File: src/rtl/sevenseg_scan_driver.sv
//------------------------------------------------------------------------------
// sevenseg_scan_driver
//
// Time-multiplexed driver for a common-anode 7-segment display with NDIGITS
// digits. One digit is driven per scan slot. Segments and digit selects are
// both active-low. New display values are double-buffered: a load lands in a
// pending buffer and is copied to the display buffer only when the scan wraps
// back to digit 0, so a frame is never drawn with a mix of old and new data.
//
// Parameters
//   NDIGITS       number of digits scanned (1..16)
//   DIGIT_PERIOD  clock cycles per digit slot (>= 2)
//   BLANK_CYCLES  all-off cycles at the start of each slot (< DIGIT_PERIOD)
//
// Ports
//   clock        in   system clock, rising edge
//   reset_n      in   asynchronous reset, active-low
//   value        in   hex nibbles, nibble i -> digit i (digit 0 rightmost)
//   dp           in   decimal point per digit, active-high, captured on load
//   digit_en     in   live per-digit enable, 0 = digit dark
//   load         in   one-cycle strobe capturing value/dp
//   busy         out  pending buffer waiting to be applied
//   frame_start  out  one-cycle pulse in the cycle after the scan wraps
//   segments     out  active-low, [7:1] = a..g, [0] = dp
//   digitselect  out  active-low one-hot digit select
//
// Build option
//   LEADING_ZERO_BLANK_EN  when defined, digit i (i > 0) is dark if nibbles
//                          i..NDIGITS-1 are all zero and its dp is clear.
//                          The slot is still consumed; digit 0 always lit.
//------------------------------------------------------------------------------
`timescale 1ns/1ps

module sevenseg_scan_driver #(
  parameter int NDIGITS      = 8,
  parameter int DIGIT_PERIOD = 100000,
  parameter int BLANK_CYCLES = 100
) (
  input  logic                   clock,
  input  logic                   reset_n,
  input  logic [4*NDIGITS-1:0]   value,
  input  logic [NDIGITS-1:0]     dp,
  input  logic [NDIGITS-1:0]     digit_en,
  input  logic                   load,
  output logic                   busy,
  output logic                   frame_start,
  output logic [7:0]             segments,
  output logic [NDIGITS-1:0]     digitselect
);

  localparam int CW = (DIGIT_PERIOD > 1) ? $clog2(DIGIT_PERIOD) : 1;
  localparam int IW = (NDIGITS > 1) ? $clog2(NDIGITS) : 1;

  localparam logic [CW-1:0] CNT_LAST  = CW'(DIGIT_PERIOD - 1);
  localparam logic [CW-1:0] CNT_BLANK = CW'(BLANK_CYCLES);
  localparam logic [IW-1:0] IDX_LAST  = IW'(NDIGITS - 1);

  // Active-high segment pattern a..g (bit 6 = a, bit 0 = g). b and d are
  // lowercase glyphs so they stay distinguishable from 8 and 0.
  function automatic logic [6:0] seg_pat(input logic [3:0] nib);
    logic [6:0] pat;
    case (nib)
      4'h0: pat = 7'h7E;
      4'h1: pat = 7'h30;
      4'h2: pat = 7'h6D;
      4'h3: pat = 7'h79;
      4'h4: pat = 7'h33;
      4'h5: pat = 7'h5B;
      4'h6: pat = 7'h5F;
      4'h7: pat = 7'h70;
      4'h8: pat = 7'h7F;
      4'h9: pat = 7'h7B;
      4'hA: pat = 7'h77;
      4'hB: pat = 7'h1F;
      4'hC: pat = 7'h4E;
      4'hD: pat = 7'h3D;
      4'hE: pat = 7'h4F;
      default: pat = 7'h47;
    endcase
    return pat;
  endfunction

  // Scan state
  logic [CW-1:0]          cnt_reg;
  logic [IW-1:0]          idx_reg;

  // Double buffer
  logic [4*NDIGITS-1:0]   pend_val_reg;
  logic [NDIGITS-1:0]     pend_dp_reg;
  logic [4*NDIGITS-1:0]   disp_val_reg;
  logic [NDIGITS-1:0]     disp_dp_reg;
  logic                   busy_reg;

  // Registered outputs
  logic                   frame_start_reg;
  logic [7:0]             segments_reg;
  logic [NDIGITS-1:0]     digitselect_reg;

  // Combinational next-output values
  logic [7:0]             segments_next;
  logic [NDIGITS-1:0]     digitselect_next;

  logic                   slot_end;
  logic                   frame_wrap;
  logic [3:0]             nib [NDIGITS];
  logic [NDIGITS-1:0]     lz_dark;

  assign slot_end   = (cnt_reg == CNT_LAST);
  assign frame_wrap = slot_end && (idx_reg == IDX_LAST);

  genvar gi;
  generate
    for (gi = 0; gi < NDIGITS; gi++) begin : g_nib
      assign nib[gi] = disp_val_reg[4*gi +: 4];
    end
  endgenerate

`ifdef LEADING_ZERO_BLANK_EN
  // A digit is a leading zero when it and every digit to its left are zero.
  // A set decimal point keeps the digit visible (e.g. "0.5").
  generate
    for (gi = 0; gi < NDIGITS; gi++) begin : g_lz
      if (gi == 0) begin : g_units
        assign lz_dark[gi] = 1'b0;
      end else begin : g_upper
        assign lz_dark[gi] = (disp_val_reg[4*NDIGITS-1:4*gi] == '0)
                             && !disp_dp_reg[gi];
      end
    end
  endgenerate
`else
  assign lz_dark = '0;
`endif

  // Output decode from the current counter/index; registered below, so the
  // pins lag the scan state by one cycle. digit_en is used live here.
  always_comb begin
    logic lit;
    segments_next    = 8'hFF;
    digitselect_next = '1;
    lit = (cnt_reg >= CNT_BLANK) && digit_en[idx_reg] && !lz_dark[idx_reg];
    if (lit) begin
      segments_next    = ~{seg_pat(nib[idx_reg]), disp_dp_reg[idx_reg]};
      digitselect_next = ~(NDIGITS'(1) << idx_reg);
    end
  end

  always_ff @(posedge clock or negedge reset_n) begin
    if (!reset_n) begin
      cnt_reg         <= '0;
      idx_reg         <= '0;
      pend_val_reg    <= '0;
      pend_dp_reg     <= '0;
      disp_val_reg    <= '0;
      disp_dp_reg     <= '0;
      busy_reg        <= 1'b0;
      frame_start_reg <= 1'b0;
      segments_reg    <= 8'hFF;
      digitselect_reg <= '1;
    end else begin
      // Slot counter and digit index
      if (slot_end) begin
        cnt_reg <= '0;
        idx_reg <= (idx_reg == IDX_LAST) ? '0 : idx_reg + IW'(1);
      end else begin
        cnt_reg <= cnt_reg + CW'(1);
      end

      frame_start_reg <= frame_wrap;

      // Buffer management. A load on the wrap cycle goes straight to the
      // display buffer (the new frame starts with it) and drops any older
      // pending data; otherwise loads park in pending until the next wrap.
      if (load) begin
        if (frame_wrap) begin
          disp_val_reg <= value;
          disp_dp_reg  <= dp;
          busy_reg     <= 1'b0;
        end else begin
          pend_val_reg <= value;
          pend_dp_reg  <= dp;
          busy_reg     <= 1'b1;
        end
      end else if (frame_wrap && busy_reg) begin
        disp_val_reg <= pend_val_reg;
        disp_dp_reg  <= pend_dp_reg;
        busy_reg     <= 1'b0;
      end

      segments_reg    <= segments_next;
      digitselect_reg <= digitselect_next;
    end
  end

  assign busy        = busy_reg;
  assign frame_start = frame_start_reg;
  assign segments    = segments_reg;
  assign digitselect = digitselect_reg;

endmodule

File: config.mk
export PLATFORM = ihp-sg13g2
export DESIGN_NAME = sevenseg_scan_driver
export DESIGN_NICKNAME = d
export VERILOG_FILES = /design/src/rtl/sevenseg_scan_driver.sv
export SDC_FILE = /design/constraint.sdc
export NUM_CORES = 1
export LEC_CHECK = 0
export BUFFER_PORTS_ARGS = -buffer_cell sg13g2_buf_1
export CORE_MARGIN = 20
export CORE_UTILIZATION = 55
export DETAILED_ROUTE_END_ITERATION = 8
export GPL_TIMING_DRIVEN = 0
export PLACE_DENSITY = 0.78
export RECOVER_POWER = 25
export SLEW_MARGIN = 30
export SYNTH_ARGS = -nofsm -noshare
export SYNTH_HDL_FRONTEND = slang
export SYNTH_SLANG_ARGS = --single-unit
File: constraint.sdc
create_clock -name clock -period 3.3 [get_ports clock]
set_input_delay 0.33 -clock clock [delete_from_list [all_inputs] [get_ports clock]]
set_output_delay 0.33 -clock clock [all_outputs]
set_load 0.02 [all_outputs]
# Word level (Yosys, flattened, before mapping)
# Memories as Yosys holds them, arrays and structs flattened.
# Cells that the tools add are included.
[totals] in_bits=51 elab_cells=55 register_bits=118 mem_count=2 rom_bits=120 output_inout_bits=18
[memory_table] memory="(no name shown)" depth=16 width=7 read_ports=1 rd_ports_with_merged_regs=0 wr=0 line_no="62" source="case (nib)"
[memory_table] memory="(no name shown)" depth=8 width=1 read_ports=1 rd_ports_with_merged_regs=0 wr=0 line_no="141" source="lit = (cnt_reg >= CNT_BLANK) && digit_en[idx_reg] && !lz_dark[idx_reg];"
[classes] eq_ne=3 n_lt_le_gt_ge=3 add_sub_neg=2 n_reduce_logical=8 n_mux=22 bitwise_logic=4 shifts=1
[op_table] operator="$mux W32" count=3
[op_table] operator="$mux W8" count=5
[op_table] operator="$add A17 B1 Y17 const B" count=1
[op_table] operator="$eq A17 B17 Y1 const B" count=1
[op_table] operator="$ge A17 B7 Y1 const B" count=1
[op_table] operator="$mux W17" count=1
[op_table] operator="$not A8 Y8" count=2
[op_table] operator="$bmux W4 S3" count=1
[op_table] operator="$mux W4" count=2
[op_table] operator="$shl A1 B3 Y8 const A" count=1
[op_table] operator="$mux W7" count=1
[op_table] operator="$bmux W1 S3" count=2
[op_table] operator="$mux W1" count=6
[op_table] operator="$ge A4 B4 Y1 const B" count=1
[op_table] operator="$logic_and A1 B1 Y1" count=4
[op_table] operator="$lt A3 B4 Y1 const B" count=1
[op_table] operator="$not A3 Y4" count=1
[op_table] operator="$reduce_and A2 Y1" count=2
[op_table] operator="$add A3 B1 Y3 const B" count=1
[op_table] operator="$eq A3 B3 Y1 const B" count=1
[op_table] operator="$mux W3" count=1
[op_table] operator="$ne A2 B1 Y1 const B" count=1
[op_table] operator="$reduce_bool A2 Y1" count=1
[op_table] operator="$logic_not A1 Y1" count=1
[op_table] operator="$not A1 Y1" count=1

# Logic depth before layout (Yosys ltp)
# Gate-level depths: netlist of the first run.
# An unclocked memory read counts as a cell.
[logic_depth] depth_word=8 mapped_depth=10

# Worst setup path before layout of the first run
# No wires, ideal clock.
[synth_timing] path_type="flip-flop to flip-flop" from="reg cnt_reg[1]" to="reg disp_val_reg[22]" t_arrival_ns=1.404 stages_incl_launch_ff=11 path_slack_ns=1.778 setup_ns=0.118 t_required_ns=3.182 n_path_buf=4 path_cell_list="dfrbpq_1 and4_1 and2_2 buf_8 and4_1 buf_8 nand4_1 or2_1 buf_8 buf_16 mux2_1"
[synth_via] elab_chain_len=5 elab_cells_between_ends=6
[synth_lines] item="start, declared" line_no="84" source="logic [CW-1:0] cnt_reg;"
[synth_lines] item="start signal, assigned" line_no="166" source="cnt_reg <= cnt_reg + CW'(1);"
[synth_lines] item="$eq A17 B17 Y1 (*)" line_no="108" source="assign slot_end = (cnt_reg == CNT_LAST);"
[synth_lines] item="$logic_and A1 B1 Y1 (*)" line_no="109" source="assign frame_wrap = slot_end && (idx_reg == IDX_LAST);"
[synth_lines] item="$logic_and A1 B1 Y1" line_no="184" source="end else if (frame_wrap && busy_reg) begin"
[synth_lines] item="$reduce_bool A2 Y1 (no source line)"
[synth_lines] item="$reduce_and A2 Y1 (no source line) (*)"
[synth_lines] item="end signal, assigned" line_no="176" source="disp_val_reg <= value;"
[synth_lines] item="end signal, assigned" line_no="185" source="disp_val_reg <= pend_val_reg;"
[synth_lines] item="end, declared" line_no="90" source="logic [4*NDIGITS-1:0] disp_val_reg;"
# Mark *: on every way between the ends. The rest lies on a longest branch, timed or not.
# A chain may end at the register's enable or synchronous reset.

# Worst setup path in the final report of the first run
[layout_timing] from="reg idx_reg[0]" to="reg disp_val_reg[16]"
[layout_via] elab_chain_len=5 elab_cells_between_ends=6
[layout_lines] item="start, declared" line_no="85" source="logic [IW-1:0] idx_reg;"
[layout_lines] item="start signal, assigned" line_no="164" source="idx_reg <= (idx_reg == IDX_LAST) ? '0 : idx_reg + IW'(1);"
[layout_lines] item="$eq A3 B3 Y1 (*)" line_no="109"
[layout_lines] item="$logic_and A1 B1 Y1 (*)" line_no="109"
[layout_lines] item="$logic_and A1 B1 Y1" line_no="184"
[layout_lines] item="$reduce_bool A2 Y1 (no source line)"
[layout_lines] item="$reduce_and A2 Y1 (no source line) (*)"
# Marks and branches as above.

==> impl_metrics.csv, run 1 <==
group,metric,value,unit
critical_path,cpMostUsedCell,"buf_1",
power,power.density,272,nW/um^2
detailed_routing,first_pass_iters,4,
critical_path,cp_max_fo,8,
cts,path_clk_slew,0.04,ns
cts,cts_tree,"built",
die,ios,69,
hold_path,hp-class,"primary input to flop",
critical_path,crit_family,"buffers and inverters",
die,die_x,179,um
synthesis,synth.distinct_cells,33,
synthesis,synthCells,455,
critical_path,cp_num_buf_inv,8,
sta,finClkSkew,0.00877,ns
sta,fin_setup_tns,0,ns
die,core-area,18300,um^2
outcome,status,"finished, violations left",
cts,postCtsSetupBuffers,0,
sta,setup_violations,0,
global_routing,antenna_found_initial,0,
cts,h-tree-depth,5,
final_layout,seq_area,5780,um^2
sta,grt_setup_unrepaired,"false",
cts,cts_resized,0,
final_layout,diodes,0,
global_routing,gr-total-overflow,0,
detailed_routing,routed_wl,18200,um
placed_design,post-place-ws,1.19,ns
synthesis,synth-seq-cells,118,
critical_path,startpoint_type,"flop",
detailed_routing,drt-initial-drc-count,199,
synthesis,synth_top_area_frac,0.547,
detailed_routing,viasPerCell,6.31,
synthesis,synthesis.nets,506,
die,die_h,179,um
outcome,violations,"fanout limit",
sta,worstMarginPinSlew,0.338,ns
synthesis,seq_area_frac_synth,0.547,
final_layout,multi_input_area,4150,um^2
final_layout,final_nets,664,
power,p_leak,0.464,uW
detailed_routing,remaining_drc_errors,0,
sta,fmax,467,MHz
synthesis,synth_top_area_cell,"dfrbpq_1",
die,n_tap_cell,0,
synthesis,syn-cell-area,10600,um^2
critical_path,critPathRequiredTime,3.60,ns
die,start_util,0.578,
final_layout,final_core_util,0.670,
cts,cts_hold_buf,0,
detailed_routing,routedWlPerCell,29.3,um
critical_path,crit_type,"flop to flop",
global_routing,grt_max_degree,17,
final_layout,final_common_cell,"mux2_1",
critical_path,cp_slowest_cell,"nand4_1",
synthesis,synth_area_leaders,"dfrbpq_1, mux2_1, mux4_1, buf_16, xnor2_1",
die,num_rows,35,
global_routing,grt_pass1_wl,29100,um
sta,drv_fanout,1,
sta,relSlewSlack,0.865,
final_layout,drive_gt1_frac,0.114,
flow_run,drv_cap,0,
placed_design,port_buffers,67,
sta,holdWs,0.0781,ns
cts,clkLatencyLatePin,0.43,ns
synthesis,syn_avg_cell_area,23.2,um^2
cts,cts_inserted_buffers,49,
critical_path,max_stage_delay,0.23,ns
detailed_routing,num_vias,3916,
synthesis,yosys_warnings,1,
sta,slew_violations,0,
final_layout,final_cell_mix,"mux2_1, dfrbpq_1, buf_1, buf_4, inv_1",
sta,period_share,0.648,
final_layout,nFillCells,827,
final_layout,area_delta_synth_final,16.0,%
sta,hold_viol_final,0,
placed_design,hpwl,13900,um
power,vdd_ir_drop_max,1.90,mV
cts,cts_root_buffer,"buf_4",
critical_path,critPathArrivalTime,2.44,ns
sta,finalWorstSetupSlack,1.16,ns
cts,numClockSinks,118,
critical_path,cp-end-kind,"flop",
detailed_routing,ant_nets,0,
placed_design,gp_congestion,0.492,
global_routing,grt_pass1_vias,4349,
global_routing,track_usage,0.0807,
cts,clockBufferDepth,3,
critical_path,crit_chain,"buf_4, buf_4, buf_1, buf_2, buf_1, nand4_1, or2_1, buf_8, buf_16, buf_1, mux2_1",
sta,fin_crit,2.14,ns
die,die_area,31900,um^2
## final cells by class
type	count	share of cell area
sequential	118	0.472
clock buffer	49	0.0699
buffer	27	0.0401
multi-input combinational	284	0.339
timing repair buffer	107	0.0634
inverter	26	0.0117
clock inverter	10	0.00444
## metal layers
metal,wire [um],track usage
Metal4,545,0.00157
Metal2,9640,0.204
Metal5,0,0
Metal3,8020,0.126
## kinds of logic (layout without fill, tap and decap cells)
family / Yosys count / in the layout / synth area share
flip-flops: 118 / 118 / 0.547
AND/OR/NAND/NOR: 96 / 96 / 0.0838
multiplexers: 139 / 139 / 0.252
buffers and inverters: 53 / 219 / 0.0601
AO/OA/AOI/OAI: 31 / 31 / 0.0328
XOR/XNOR: 18 / 18 / 0.0247
## through the flow
stage	power, uW	std cells	area, um^2
after floorplan	2130	455	10600
after global placement	2190	522	11100
after detailed placement	2190	562	11300
after CTS	3340	621	12300
after global routing	3440	621	12300
final	3330	621	12300
## where the power goes
part           total [uW]  internal (uW)  switching [uW]
Combinational         166           93.4            72.1
Sequential           2010           1990            22.3
Clock                1150            727             426
Total                3330           2810             520
## final timing paths
check / endpoint / from / cells past startpoint / slack (ns)
worst max-delay path: disp_val_reg[16]$_DFFE_PN0P_ / idx_reg[0]$_DFFE_PN0P_ / 11 / 1.16
worst min-delay path: digitselect[6]$_DFF_PN1_ / digit_en[6] / 2 / 0.08
worst max register to register: disp_val_reg[16]$_DFFE_PN0P_ / idx_reg[0]$_DFFE_PN0P_ / 11 / 1.16
worst min register to register: cnt_reg[1]$_DFF_PN0_ / cnt_reg[1]$_DFF_PN0_ / 1 / 0.29
max in group asynchronous: pend_val_reg[26]$_DFFE_PN0P_ / reset_n / 5 / 2.29
min in group asynchronous: segments[6]$_DFF_PN1_ / reset_n / 3 / 0.45
## cell usage after synthesis
| cell | n |
|---|---|
| nand2_1 | 16 |
| and3_1 | 4 |
| nor2_1 | 16 |
| inv_1 | 25 |
| mux2_1 | 132 |
| buf_1 | 9 |
| and4_1 | 6 |
| a21oi_2 | 1 |
| and2_2 | 1 |
| or2_1 | 5 |
| nand3b_1 | 1 |
| nor2b_1 | 3 |
| buf_4 | 3 |
| buf_2 | 4 |
| inv_2 | 1 |
| mux4_1 | 7 |
| nand4_1 | 6 |
| a221oi_1 | 7 |
| or3_1 | 1 |
| nand2_2 | 1 |
| xnor2_1 | 12 |
| nand2b_1 | 8 |
| dfrbpq_1 | 118 |
| a21o_1 | 6 |
| nor3_1 | 14 |
| xor2_1 | 6 |
| nand3_1 | 6 |
| buf_16 | 4 |
| nor4_1 | 2 |
| o21ai_1 | 12 |
| and2_1 | 6 |
| a21oi_1 | 5 |
| buf_8 | 7 |
No activity file was read; power rests on OpenSTA's default activity.
==> run 2, diff against run 1 <==
--- a/config.mk
+++ b/config.mk
@@ -5,6 +5,7 @@
 export SDC_FILE = /design/constraint.sdc
 export NUM_CORES = 1
 export LEC_CHECK = 0
+export ABC_AREA = 1
 export BUFFER_PORTS_ARGS = -buffer_cell sg13g2_buf_1
 export CORE_MARGIN = 20
 export CORE_UTILIZATION = 55
==> constraint.sdc (replaced) <==
create_clock -name clock -period 2.21 [get_ports clock]
set_input_delay 0.221 -clock clock [delete_from_list [all_inputs] [get_ports clock]]
set_output_delay 0.221 -clock clock [all_outputs]
set_load 0.02 [all_outputs]
==> impl_metrics.csv, run 2 <==
group,metric,value,unit
detailed_routing,ant_nets,0,
synthesis,synth_top_area_frac,0.573,
sta,slew_violations,0,
cts,cts_inserted_buffers,49,
synthesis,synthesis.nets,678,
sta,fin_setup_tns,0,ns
placed_design,post-place-ws,0.148,ns
global_routing,grt_pass1_vias,5099,
sta,period_share,0.896,
die,core-area,17800,um^2
detailed_routing,metal2Wirelength,10700,um
synthesis,synthCells,627,
critical_path,critPathRequiredTime,2.51,ns
final_layout,final_cell_mix,"buf_1, nand2_1, dfrbpq_1, o21ai_1, inv_1",
detailed_routing,num_vias,5063,
sta,finClkSkew,0.00897,ns
detailed_routing,routed_wl,20700,um
power,power.density,397,nW/um^2
placed_design,hpwl,15200,um
detailed_routing,viasPerCell,6.03,
die,start_util,0.565,
cts,numClockSinks,118,
sta,setup_violations,0,
hold_path,hp-class,"primary input to flop",
synthesis,yosys_warnings,1,
final_layout,diodes,0,
power,p_clk_frac,0.353,
critical_path,critPathArrivalTime,2.28,ns
final_layout,area_delta_synth_final,23.2,%
detailed_routing,routedWlPerCell,24.6,um
sta,drv_fanout,1,
power,power_frac_seq,0.600,
synthesis,syn_avg_cell_area,16.1,um^2
final_layout,final_common_cell,"buf_1",
outcome,violations,"fanout limit",
synthesis,synth.distinct_cells,28,
die,die_area,30800,um^2
sta,worstMarginPinSlew,0.344,ns
placed_design,place_area,10900,um^2
die,die_h,175,um
final_layout,final_cells,839,
synthesis,synthFlopType,"dfrbpq_1",
die,num_rows,35,
critical_path,startpoint_type,"flop",
final_layout,final_nets,882,
synthesis,seq_area_frac_synth,0.573,
detailed_routing,wl_metal3,8890,um
cts,clkLatencyLatePin,0.42,ns
power,p_leak,0.416,uW
critical_path,cpMostUsedCell,"buf_2",
placed_design,placed_cells,745,
detailed_routing,first_pass_iters,5,
flow_run,drv_cap,0,
placed_design,port_buffers,68,
hold_path,worstHoldPathCells,3,
sta,grt_setup_unrepaired,"false",
detailed_routing,route.metal4.wl,1050,um
detailed_routing,drt-initial-drc-count,263,
cts,clockBufferDepth,3,
cts,cts_tree,"built",
global_routing,antenna_found_initial,0,
global_routing,grt_max_degree,17,
final_layout,finalInstanceArea,12400,um^2
sta,fin_crit,1.98,ns
final_layout,drive_gt1_frac,0.0787,
die,n_tap_cell,0,
final_layout,nFillCells,834,
synthesis,syn-cell-area,10100,um^2
power,switchingPower,795,uW
power,pwr-share-comb,0.047,
critical_path,r2r_cells,13,
detailed_routing,remaining_drc_errors,0,
sta,finalWorstSetupSlack,0.230,ns
power,swShare,0.161,
die,die_x,175,um
global_routing,grt_pass1_wl,32300,um
final_layout,final_core_util,0.696,
synthesis,synth_area_leaders,"dfrbpq_1, o21ai_1, nand2_1, inv_1, mux2_1",
synthesis,synth-seq-cells,118,
synthesis,synth_common_cells,"nand2_1, dfrbpq_1, o21ai_1",
synthesis,synth_top_area_cell,"dfrbpq_1",
power,vdd_ir_drop_max,6.52,mV
critical_path,cp_slowest_cell,"nor3_1",
cts,cts_root_buffer,"buf_4",
critical_path,cp-end-kind,"flop",
critical_path,crit_type,"flop to flop",
sta,hold_viol_final,0,
synthesis,synth.most_common_cell,"nand2_1",
global_routing,gr-total-overflow,0,
critical_path,crit_chain,"buf_1, inv_1, nand4_1, nor3_1, nand2_1, nor3_1, nand2b_1, buf_2, buf_2, buf_2, buf_2, buf_1, o21ai_1",
outcome,status,"finished, violations left",
cts,h-tree-depth,5,
sta,fmax,505,MHz
cts,postCtsSetupBuffers,0,
placed_design,gp_congestion,0.518,
power,p_int,4130,uW
sta,relSlewSlack,0.863,
die,ios,69,
critical_path,cp_max_fo,8,
global_routing,track_usage,0.0902,
critical_path,max_stage_delay,0.19,ns
cts,path_clk_slew,0.04,ns
run 2: cell types whose count changed in the layout (fill, tap and decap cells not counted), sizes merged, moves of 6 or more:
cell	before	now
a21oi	6	19
a22oi	0	9
buf	183	201
dlygate4sd3	0	35
inv	36	84
mux2	132	13
mux4	7	0
nand2	17	134
nand2b	8	16
nand3	6	12
nor2	16	25
nor2b	3	11
o21ai	12	115
run 2: final cells by class:
cell class / instances / area, um^2 / share of cell area
Inverter: 74 / 405 / 0.0326
Clock buffer: 49 / 856 / 0.0689
Sequential cell: 118 / 5780 / 0.465
Timing Repair Buffer: 153 / 1430 / 0.115
Clock inverter: 10 / 54.4 / 0.00438
Buffer: 34 / 263 / 0.0212
Multi-Input combinational cell: 401 / 3630 / 0.293
run 2: final timing paths:
check	slack, ns	to	start
worst min-delay path	0.004	pend_val_reg[17]$_DFFE_PN0P_	value[17]
worst max-delay path	0.23	pend_val_reg[9]$_DFFE_PN0P_	cnt_reg[8]$_DFF_PN0_
worst max register to register	0.23	pend_val_reg[9]$_DFFE_PN0P_	cnt_reg[8]$_DFF_PN0_
worst min register to register	0.27	cnt_reg[0]$_DFF_PN0_	cnt_reg[0]$_DFF_PN0_
max in group asynchronous	1.28	disp_val_reg[7]$_DFFE_PN0P_	reset_n
min in group asynchronous	0.31	idx_reg[0]$_DFFE_PN0P_	reset_n
run 2: repair_timing:
item,4_1_cts,5_1_grt
hold endpoints to repair,27,8
resized for setup,0,1
setup endpoints to repair,0,14
hold buffers,27,8
run 2: metrics by stage:
step	power, uW	hold slack [ns]
after CTS	4920	0.000621
final	4930	0.00380
after global routing	5070	0.00560
after detailed placement	3180	0.270
after floorplan	3080	0.258
after global placement	3170	0.269
run 2: power groups by stage:
stage	clock network (uW)	logic, uW	registers, uW
final	1740	231	2960
after global routing	1860	253	2960
after CTS	1740	221	2960
after detailed placement	0	191	2990
after global placement	0	168	3000
after floorplan	0	96.5	2980
run 2: layer usage:
| metal | vias to the layer above | part of all wire | track usage |
|---|---|---|---|
| Metal2 | 2315 | 0.52 | 0.234 |
| Metal1 | 2559 | - | - |
| Metal5 | - | 0 | 0 |
| Metal4 | 0 | 0.051 | 0.00206 |
| Metal3 | 189 | 0.43 | 0.136 |
run 2: cell families (layout without fill, tap and decap cells):
group | Yosys count | in the layout | synth area share
compound gates | 148 | 148 | 0.137
mux | 13 | 13 | 0.0234
simple gates | 230 | 230 | 0.186
xor+xnor | 10 | 10 | 0.0144
flops | 118 | 118 | 0.573
buf+inv | 108 | 320 | 0.0662
run 2: critical path: cells and delay by family, from the launching register on:
family	cells	cell delay (ns)
AO/OA/AOI/OAI	1	0.10
flip-flops	1	0.16
AND/OR/NAND/NOR	5	0.67
buffers and inverters	7	0.92
==> run 3, diff against run 2 <==
--- a/config.mk
+++ b/config.mk
@@ -5,7 +5,7 @@
 export SDC_FILE = /design/constraint.sdc
 export NUM_CORES = 1
 export LEC_CHECK = 0
-export ABC_AREA = 1
+export ABC_AREA = 0
 export BUFFER_PORTS_ARGS = -buffer_cell sg13g2_buf_1
 export CORE_MARGIN = 20
 export CORE_UTILIZATION = 55
==> impl_metrics.csv, run 3 (synthesis gave the netlist of run 1 again) <==
group,metric,value,unit
critical_path,cpMostUsedCell,"buf_8",
detailed_routing,drt-initial-drc-count,212,
global_routing,track_usage,0.0820,
final_layout,drive_gt1_frac,0.118,
detailed_routing,wl_metal3,8100,um
critical_path,max_stage_delay,0.22,ns
cts,clkLatencyLatePin,0.43,ns
die,num_rows,35,
final_layout,final_cell_mix,"mux2_1, dfrbpq_1, buf_1, dlygate4sd3_1, buf_4",
placed_design,place_area,11300,um^2
power,pwr-share-comb,0.059,
global_routing,grt_pass1_vias,4438,
detailed_routing,route.metal4.wl,550,um
final_layout,final_core_util,0.709,
sta,fmax,482,MHz
die,ios,69,
placed_design,hpwl,13900,um
die,n_tap_cell,0,
detailed_routing,routedWlPerCell,28.4,um
final_layout,diodes,0,
cts,h-tree-depth,5,
die,die_x,179,um
sta,setup_violations,0,
power,p_clk_frac,0.344,
critical_path,critPathRequiredTime,2.52,ns
global_routing,grt_max_degree,17,
die,start_util,0.578,
sta,fin_setup_tns,0,ns
cts,cts_root_buffer,"buf_4",
placed_design,port_buffers,67,
power,p_leak,0.437,uW
detailed_routing,first_pass_iters,4,
critical_path,cp-end-kind,"flop",
placed_design,gp_congestion,0.492,
detailed_routing,remaining_drc_errors,0,
die,core-area,18300,um^2
critical_path,startpoint_type,"flop",
global_routing,grt_pass1_wl,29700,um
sta,worstMarginPinSlew,0.342,ns
cts,cts_inserted_buffers,49,
cts,clockBufferDepth,3,
critical_path,crit_chain,"and4_1, and2_2, buf_8, and4_1, buf_8, buf_1, nand4_1, or2_1, buf_8, buf_16, buf_1, mux2_1",
detailed_routing,metal2Wirelength,10200,um
sta,grt_setup_unrepaired,"false",
power,power_frac_seq,0.598,
final_layout,final_nets,706,
power,power.density,388,nW/um^2
critical_path,crit_family,"simple AND/OR/NAND/NOR gates",
critical_path,crit_type,"flop to flop",
flow_run,drv_cap,0,
power,p_int,4240,uW
detailed_routing,viasPerCell,6.18,
critical_path,critPathArrivalTime,2.38,ns
final_layout,finalInstanceArea,13000,um^2
detailed_routing,num_vias,4097,
power,swShare,0.157,
sta,fin_crit,2.07,ns
outcome,status,"finished, violations left",
sta,finClkSkew,0.00916,ns
global_routing,antenna_found_initial,0,
final_layout,final_common_cell,"mux2_1",
sta,hold_viol_final,0,
critical_path,cp_max_fo,8,
die,die_h,179,um
cts,path_clk_slew,0.04,ns
detailed_routing,routed_wl,18800,um
critical_path,cp_num_buf_inv,6,
outcome,violations,"fanout limit",
sta,slew_violations,0,
critical_path,cp_slowest_cell,"dfrbpq_1",
final_layout,area_delta_synth_final,22.6,%
cts,postCtsSetupBuffers,0,
cts,numClockSinks,118,
power,switchingPower,788,uW
detailed_routing,ant_nets,0,
power,vdd_ir_drop_max,2.84,mV
sta,drv_fanout,1,
sta,relSlewSlack,0.864,
die,die_area,31900,um^2
global_routing,gr-total-overflow,0,
sta,period_share,0.938,
cts,cts_tree,"built",
hold_path,hp-class,"primary input to flop",
## run 3: cell type report
type	count	area [um^2]
plain buffers	27	492
multi-input cells	284	4160
inverters	26	143
flip-flops and latches	118	5780
fillers	771	5330
clock inverters	10	54.4
repair buffers	149	1470
clock buffers	49	856
## run 3: repair_timing
item | in CTS | in global routing
setup endpoints to repair | 0 | 42
hold buffers | 29 | 13
gates resized for setup | 0 | 7
hold endpoints to repair | 29 | 13
## run 3: stage by stage
step	std cells	worst slack [ns]	total power, uW	hold slack, ns
finish	663	0.137	5020	0.0309
global route	663	0.0143	5190	0.00177
CTS	650	0.0694	5020	0.0000330
detailed placement	562	0.103	3280	0.285
global placement	522	-0.940	3270	0.279
floorplan	455	0.688	3180	0.266
## run 3: metal layers
metal,global-route usage,part of all wire,vias to the layer above
Metal1,-,-,2117
Metal2,0.210,0.54,1882
Metal3,0.126,0.43,95
Metal4,0.00157,0.029,3
Metal5,0,0.00080,-
## run 3: worst register-to-register path, delay by kind of cell, from the launching register on
| kind | cells | stage delay [ns] |
|---|---|---|
| and+or+nand+nor | 5 | 0.88 |
| DFF | 1 | 0.22 |
| muxes | 1 | 0.18 |
| buffers and inverters | 6 | 0.69 |
## run 3: power by group through the flow
stage / registers, uW / logic [uW] / clock network (uW)
after floorplan: 3020 / 155 / 0
after global placement: 3050 / 226 / 0
after detailed placement: 3030 / 245 / 0
after CTS: 3000 / 280 / 1730
after global routing: 3010 / 318 / 1860
final: 3000 / 294 / 1730
## run 3: worst paths after layout
| kind | startpoint | to | slack (ns) | cells after the start |
|---|---|---|---|---|
| worst min-delay path | value[28] | pend_val_reg[28]$_DFFE_PN0P_ | 0.03 | 2 |
| worst max-delay path | cnt_reg[2]$_DFF_PN0_ | disp_val_reg[23]$_DFFE_PN0P_ | 0.14 | 12 |
| min in group asynchronous | reset_n | segments[6]$_DFF_PN1_ | 0.35 | 3 |
| worst max register to register | cnt_reg[2]$_DFF_PN0_ | disp_val_reg[23]$_DFFE_PN0P_ | 0.14 | 12 |
| max in group asynchronous | reset_n | pend_val_reg[22]$_DFFE_PN0P_ | 1.31 | 5 |
| worst min register to register | cnt_reg[1]$_DFF_PN0_ | cnt_reg[1]$_DFF_PN0_ | 0.29 | 1 |
